<file path="src/rtl/mul_sequencer_pkg.sv">
// Shared definitions for the MiniAlu multiply sequencer: FSM state encodings and default width.
package mul_sequencer_pkg;

    localparam int MUL_WIDTH = 16;

    typedef enum logic [1:0] {
        MUL_IDLE = 2'd0,
        MUL_LOAD = 2'd1,
        MUL_RUN  = 2'd2,
        MUL_DONE = 2'd3
    } mulState_t;

endpackage

</file>
<file path="src/rtl/mul_sequencer_ffd.sv">
// Rising-edge register with synchronous active-high reset and load enable.
module mul_sequencer_ffd #(
    parameter int WIDTH = 32
) (
    input  logic             Clock,
    input  logic             Reset,
    input  logic             Enable,
    input  logic [WIDTH-1:0] D,
    output logic [WIDTH-1:0] Q
);

    always_ff @(posedge Clock) begin
        if (Reset)
            Q <= '0;
        else if (Enable)
            Q <= D;
    end

endmodule

</file>
<file path="src/rtl/mul_sequencer.sv">
// Radix-2 shift-add multiplier sequencer: start/busy/done handshake plus pipeline stall.
// Fixed latency WIDTH+2 cycles from the iStart edge to the oDone pulse; iStart is ignored outside IDLE.
module mul_sequencer
    import mul_sequencer_pkg::*;
#(
    parameter int WIDTH = MUL_WIDTH
) (
    input  logic               Clock,
    input  logic               Reset,
    input  logic               iStart,
    input  logic               iSigned,
    input  logic [WIDTH-1:0]   iA,
    input  logic [WIDTH-1:0]   iB,
    output logic               oBusy,
    output logic               oStall,
    output logic               oDone,
    output logic [2*WIDTH-1:0] oResult
);

    localparam int CNT_W = $clog2(WIDTH);

    mulState_t          state;
    logic [WIDTH-1:0]   opA, opB, magA, magB;
    logic               opSigned, neg;
    logic [2*WIDTH-1:0] acc;
    logic [CNT_W-1:0]   count;

    logic [WIDTH:0]     runSum;
    logic [2*WIDTH-1:0] runAcc;
    logic [2*WIDTH-1:0] resultD;
    logic               lastIter;

    // One iteration: add into the upper half with carry, then shift {carry, acc} right by one.
    assign runSum   = {1'b0, acc[2*WIDTH-1:WIDTH]} + (magB[0] ? {1'b0, magA} : '0);
    assign runAcc   = {runSum, acc[WIDTH-1:1]};
    assign lastIter = (state == MUL_RUN) && (count == CNT_W'(WIDTH-1));
    assign resultD  = neg ? (~runAcc + (2*WIDTH)'(1)) : runAcc;

    assign oStall = (iStart && (state == MUL_IDLE)) || (state == MUL_LOAD) || (state == MUL_RUN);

    always_ff @(posedge Clock) begin
        if (Reset) begin
            state    <= MUL_IDLE;
            oBusy    <= 1'b0;
            oDone    <= 1'b0;
            opA      <= '0;
            opB      <= '0;
            opSigned <= 1'b0;
            magA     <= '0;
            magB     <= '0;
            neg      <= 1'b0;
            acc      <= '0;
            count    <= '0;
        end else begin
            case (state)
                MUL_IDLE: begin
                    oDone <= 1'b0;
                    if (iStart) begin
                        opA      <= iA;
                        opB      <= iB;
                        opSigned <= iSigned;
                        oBusy    <= 1'b1;
                        state    <= MUL_LOAD;
                    end
                end
                MUL_LOAD: begin
                    // Most-negative value negates to itself, which reads correctly as an unsigned magnitude.
                    magA  <= (opSigned && opA[WIDTH-1]) ? (~opA + WIDTH'(1)) : opA;
                    magB  <= (opSigned && opB[WIDTH-1]) ? (~opB + WIDTH'(1)) : opB;
                    neg   <= opSigned && (opA[WIDTH-1] ^ opB[WIDTH-1]);
                    acc   <= '0;
                    count <= '0;
                    state <= MUL_RUN;
                end
                MUL_RUN: begin
                    acc   <= runAcc;
                    magB  <= {1'b0, magB[WIDTH-1:1]};
                    count <= count + CNT_W'(1);
                    if (lastIter) begin
                        oBusy <= 1'b0;
                        oDone <= 1'b1;
                        state <= MUL_DONE;
                    end
                end
                MUL_DONE: begin
                    oDone <= 1'b0;
                    state <= MUL_IDLE;
                end
                default: state <= MUL_IDLE;
            endcase
        end
    end

    // Loaded on the edge that enters DONE so the product is visible alongside oDone.
    mul_sequencer_ffd #(
        .WIDTH (2*WIDTH)
    ) resultReg (
        .Clock  (Clock),
        .Reset  (Reset),
        .Enable (lastIter),
        .D      (resultD),
        .Q      (oResult)
    );

endmodule

</file>
<file path="config.mk">
export PLATFORM = ihp-sg13g2
export DESIGN_NAME = mul_sequencer
export DESIGN_NICKNAME = d
export VERILOG_FILES = /design/src/rtl/mul_sequencer_pkg.sv /design/src/rtl/mul_sequencer_ffd.sv /design/src/rtl/mul_sequencer.sv
export SDC_FILE = /design/constraint.sdc
export NUM_CORES = 1
export LEC_CHECK = 0
export BUFFER_PORTS_ARGS = -buffer_cell sg13g2_buf_4
export CAP_MARGIN = 10
export CORE_MARGIN = 20
export CORE_UTILIZATION = 65
export CTS_BUF_LIST = sg13g2_buf_4
export DETAILED_ROUTE_END_ITERATION = 16
export PLACE_DENSITY_LB_ADDON = 0.15
export SKIP_CTS_REPAIR_TIMING = 1
export SYNTH_ARGS = -nofsm -noshare
export SYNTH_HDL_FRONTEND = slang
export SYNTH_HIERARCHICAL = 1
export SYNTH_SLANG_ARGS = --single-unit
</file>
<file path="constraint.sdc">
create_clock -name Clock -period 7.2 [get_ports Clock]
set_input_delay 1.08 -clock Clock [delete_from_list [all_inputs] [get_ports Clock]]
set_output_delay 1.08 -clock Clock [all_outputs]
set_load 0.02 [all_outputs]
</file>
# [Yosys cells after proc, flatten, opt, wreduce, memory -nomap -nowiden]
# Cells that the tools add are included.
[totals] register_bits=138
[classes] reduce_logical=16 muxes=15 bitwise_logic=4 eq_ne=6 add_sub_neg=5
[ops] op="32-bit one-hot mux with 2 select lines" count=1
[ops] op="16-bit two-way mux" count=3
[ops] op="16-bit by 1-bit adder with 16-bit output, second input constant" count=2
[ops] op="32-bit by 1-bit adder with 32-bit output, second input constant" count=1
[ops] op="32-bit two-way mux" count=1
[ops] op="16-bit inverter" count=2
[ops] op="32-bit inverter" count=1
[ops] op="16-bit one-hot mux with 2 select lines" count=1
[ops] op="16-bit by 16-bit adder with 17-bit output" count=1
[ops] op="2-bit one-hot mux with 4 select lines" count=1
[ops] op="4-bit one-hot mux with 2 select lines" count=1
[ops] op="2-bit AND reduction" count=3
[ops] op="2-bit nonzero test" count=3
[ops] op="1-bit logical AND" count=5
[ops] op="4-bit by 1-bit adder with 4-bit output, second input constant" count=1
[ops] op="2-bit == test, second input constant" count=2
[ops] op="4-bit == test, second input constant" count=1
[ops] op="2-bit two-way mux" count=2
[ops] op="2-bit inequality test, second input constant" count=2
[ops] op="1-bit one-hot mux with 2 select lines" count=2
[ops] op="1-bit two-way mux" count=3
[ops] op="3-bit AND reduction" count=1
[ops] op="2-bit by 1-bit == test with 1-bit output, second input constant" count=1
[ops] op="2-bit logical NOT" count=1
[ops] op="3 further kinds" count=4

# [Depth between registers and ports, before layout]
[depth] word_depth=5 mapped_depth=16

# [By module]
# Netlist, hierarchy kept.
[by_module_without_submodules] mod="mul_sequencer" area_each_um2=13624.7 cells_each=1006 instances=1 seq_area_each_um2=5143.8
[by_module_without_submodules] mod="mul_sequencer_ffd" area_each_um2=2834.1 cells_each=140 instances=1 seq_area_each_um2=1567.6

# [Least setup slack after synthesis]
# OpenSTA, ideal clock, no wires.
[synth_timing] path_kind="input -> output" startpoint="input port iStart" endpoint="output port oStall" arrival_time_ns=1.272 path_slack_ns=4.848 stages=2 cell_sequence="nor3_1 a21oi_1"
[synth_via] elab_chain_cells=3
[synth_lines] element="start: declaration" line="mul_sequencer.sv:10" text="input logic iStart,"
[synth_lines] element="1-bit logical AND" line="mul_sequencer.sv:39" text="assign oStall = (iStart && (state == MUL_IDLE)) || (state == MUL_LOAD) || (state == MUL_RUN);"
[synth_lines] element="1-bit logical OR (2 in series)" line="mul_sequencer.sv:39"
[synth_lines] element="end: declaration" line="mul_sequencer.sv:15" text="output logic oStall,"
# No other way between the ends.

# [Worst setup path in the final report]
[layout_timing] startpoint="register magB[0]" endpoint="register resultReg.Q[31]"
[layout_via] elab_chain_cells=5
[layout_lines] element="start: declaration" line="mul_sequencer.sv:23" text="logic [WIDTH-1:0] opA, opB, magA, magB;"
[layout_lines] element="start signal: assignment" line="mul_sequencer.sv:69" text="magB <= (opSigned && opB[WIDTH-1]) ? (~opB + WIDTH'(1)) : opB;"
[layout_lines] element="start signal: assignment" line="mul_sequencer.sv:77" text="magB <= {1'b0, magB[WIDTH-1:1]};"
[layout_lines] element="16-bit two-way mux (*)" line="mul_sequencer.sv:34" text="assign runSum = {1'b0, acc[2*WIDTH-1:WIDTH]} + (magB[0] ? {1'b0, magA} : '0);"
[layout_lines] element="16-bit by 16-bit adder with 17-bit output (*)" line="mul_sequencer.sv:34"
[layout_lines] element="32-bit inverter" line="mul_sequencer.sv:37" text="assign resultD = neg ? (~runAcc + (2*WIDTH)'(1)) : runAcc;"
[layout_lines] element="32-bit by 1-bit adder with 32-bit output" line="mul_sequencer.sv:37"
[layout_lines] element="32-bit two-way mux (*)" line="mul_sequencer.sv:37"
[layout_lines] element="via resultD[31]" line="mul_sequencer.sv:30" text="logic [2*WIDTH-1:0] resultD;"
[layout_lines] element="end signal: assignment" line="mul_sequencer_ffd.sv:14" text="Q <= '0;"
[layout_lines] element="end signal: assignment" line="mul_sequencer_ffd.sv:16" text="Q <= D;"
[layout_lines] element="end: declaration" line="mul_sequencer_ffd.sv:9" text="output logic [WIDTH-1:0] Q"
# The timed path passes the listed nets; every way through them passes the cells marked *.
# A chain may end at the register's enable or synchronous reset.

==> flow_summary.ini <==
[power_and_ir_drop]
ir_drop_mv = 1.340
power.static_leakage_nw = 457.6
power.density_nw_per_um2 = 89.67

[critical_path]
start_kind = flip-flop
r2r_cells = 16
rr_startpoint = magB[0]
worstReg2RegEnd = resultReg/Q[31]
crit_required_ns = 7.46
cp-end-kind = flip-flop
worstPathMaxFanout = 7
critPathKind = flip-flop to flip-flop
crit_arrival_ns = 3.08
reg2reg_setup_slack_ns = 4.38

[timing]
finalMaxSlewViolations = 0
skew_ns = 0.02644
hold_slack_ns = 0.2995
post-route-min-period_ns = 2.820
period_share = 0.3917
rsz0062_at_grt = false
worstMarginPinSlew_ns = 0.4971
fin_setup_tns_ns = 0
setup_violations = 0
drv_fanout = 1
max_freq_mhz = 354.6
finalHoldViolCount = 0
slew_headroom = 0.8017

[hold_path]
hold_depth = 2
hold_end = opA[5]
hp-start = opA[5]
hold_class = flip-flop to flip-flop

[clock_tree]
clkLatencyLatePin_ns = 0.40
htree_levels = 5
clk_pin_slew_ns = 0.05
numClockSinks = 137
cts_tree = done
cts_root_buffer = buf_4
cts_made_buffers = 49
clockBufferDepth = 3

[outcome]
violations = max-fanout violations
status = finished with violations

[synthesis]
yosys.area.top_type = dfrbpq_1
netlist_instances = 1146
yosysWarnings = 4
synth.most_common_cell = nand2_1
netlist.area_leader.share = 0.4078
ys_ff_latch = 137
synth-seq-area-share = 0.4078
syn_area_per_cell_um2 = 14.36
yosys-top-cells-count = nand2_1 (190), dfrbpq_1 (137), a21oi_1 (123)
syn_area_um2 = 16460
synthFlopType = dfrbpq_1
post_synth_main_area_contributors = dfrbpq_1 (41%), nand2_1 (8.4%), a21oi_1 (6.8%)
yosysUniqueCellTypes = 39

[placement]
dp_hpwl_um = 22420
dpl_cell_area_um2 = 18000
place.gp.congestion = 0.5196
port_buffers = 70
dp_cells = 1340

[floorplan]
die_h_um = 199.1
initial_core_util = 0.6685
num_rows = 41
n_tap_cell = 0
dieArea_um2 = 39650
core_area_um2 = 24620
io_pins = 71
chipWidth_um = 199.1

[global_route]
overflow = 0
grt_use_total = 0.09814
grt_pass1_vias = 8213
grt_antenna_before_repair = 0
grt_pass1_wl_um = 47210
grt_max_degree = 17

[cells_and_area]
drive_gt1_frac = 0.1123
area.sequential_um2 = 6711
syn2layout_area_growth_pct = 13.94
stdcell_count = 1398
multi_input_area_um2 = 8397
num_antenna_cells = 0
fill_cells = 1141
nNetsFinal = 1427
finish.instance_area_um2 = 18760

[flow_run]
maxCapViolCount = 0

[routing]
routed.top_layer = Metal5
vias = 8077
wl_metal2_um = 14660
drt_iter0_drc = 458
wl_um = 28460
avgViaCountPerCell = 5.778
drt-wirelength-per-cell_um = 20.35
drc = 0
wl_metal3_um = 13190
wl_metal4_um = 592
antenna_left = 0
drt_first_pass_iters = 4
-- cell type report --
type	instances	area share
inverter	33	0.009964
clock buffer	49	0.03792
tie	137	0.05301
timing repair buffer	165	0.09094
clock inverter	9	0.002612
multi-input combinational	868	0.4477
sequential	137	0.3578
-- state kept, by name (all words and copies together) (netlist names) --
signal and cells:
magB 16, acc 31, neg 1, oDone 1, magA 16, state 2, resultReg/Q 32, opA 16
opSigned 1, count 4, oBusy 1, opB 16
-- how the worst max path moves through the flow --
stage / from / to / slack [ns] / cells past startpoint
2_1_floorplan: iStart / oStall / 4.85 / 2
3_3_place_gp: magB[0] / resultReg/Q[31] / 4.59 / 16
3_5_place_dp: magB[0] / resultReg/Q[31] / 4.46 / 16
4_1_cts: magB[0] / resultReg/Q[31] / 4.43 / 16
5_1_grt: magB[0] / resultReg/Q[31] / 4.20 / 15
6_report: magB[0] / resultReg/Q[31] / 4.38 / 16
-- critical path, cell delays in order (launching register included) --
cell	delay (ns)
dfrbpq_1	0.25
buf_1	0.19
buf_1	0.17
o21ai_1	0.06
a221oi_1	0.23
buf_1	0.21
a22oi_1	0.11
a21oi_1	0.08
nand3_1	0.10
or4_1	0.28
nor4_2	0.24
nand2b_1	0.17
and4_1	0.18
a221oi_1	0.07
or4_1	0.22
nand2_1	0.04
a21oi_1	0.06
-- per-stage QoR --
| step | setup WS, ns | total power, W | util |
|---|---|---|---|
| global route | 4.203 | 0.001743 | 0.7617 |
| global placement | 4.589 | 0.001228 | 0.7308 |
| floorplan | 4.848 | 0.001197 | - |
| finish | 4.380 | 0.001682 | 0.7617 |
| detailed placement | 4.457 | 0.001233 | 0.7308 |
| CTS | 4.432 | 0.001683 | 0.7617 |
-- power by group --
part	internal, W	switching, W
sequential	0.00106	0.0000191
combinational	0.0000558	0.0000883
clock	0.000252	0.000205
total	0.00137	0.000313
-- routing by layer --
metal   vias to the layer above  global-route usage
Metal1                     4329                   -
Metal2                     3593              0.2361
Metal3                      150              0.1641
Metal4                        5                   0
Metal5                        -                   0
-- cells by family after synthesis --
| group | count (synthesis) | synth area share |
|---|---|---|
| flip-flops | 137 | 0.4078 |
| AND/OR/NAND/NOR | 489 | 0.2491 |
| XOR/XNOR | 89 | 0.07849 |
| multiplexers | 2 | 0.002205 |
| AO/OA/AOI/OAI | 288 | 0.1803 |
| buffers and inverters | 139 | 0.08125 |
| other | 2 | 0.0008819 |
-- placed cells by master, fill, tap and decap left out, types with 15 or more instances in the layout --
cell,Yosys,final
nand3_1,24,24
o21ai_1,69,69
a22oi_1,39,39
nand2b_1,51,51
dfrbpq_1,137,137
a21oi_1,123,123
buf_1,72,95
a221oi_1,15,15
buf_4,8,119
inv_1,31,40
xor2_1,23,23
nand2_1,190,190
a21oi_2,28,28
nor3_1,35,35
xnor2_1,66,66
tiehi,2,137
nor2b_1,23,23
nor2_1,101,101
(Power assumes the default switching activity.)
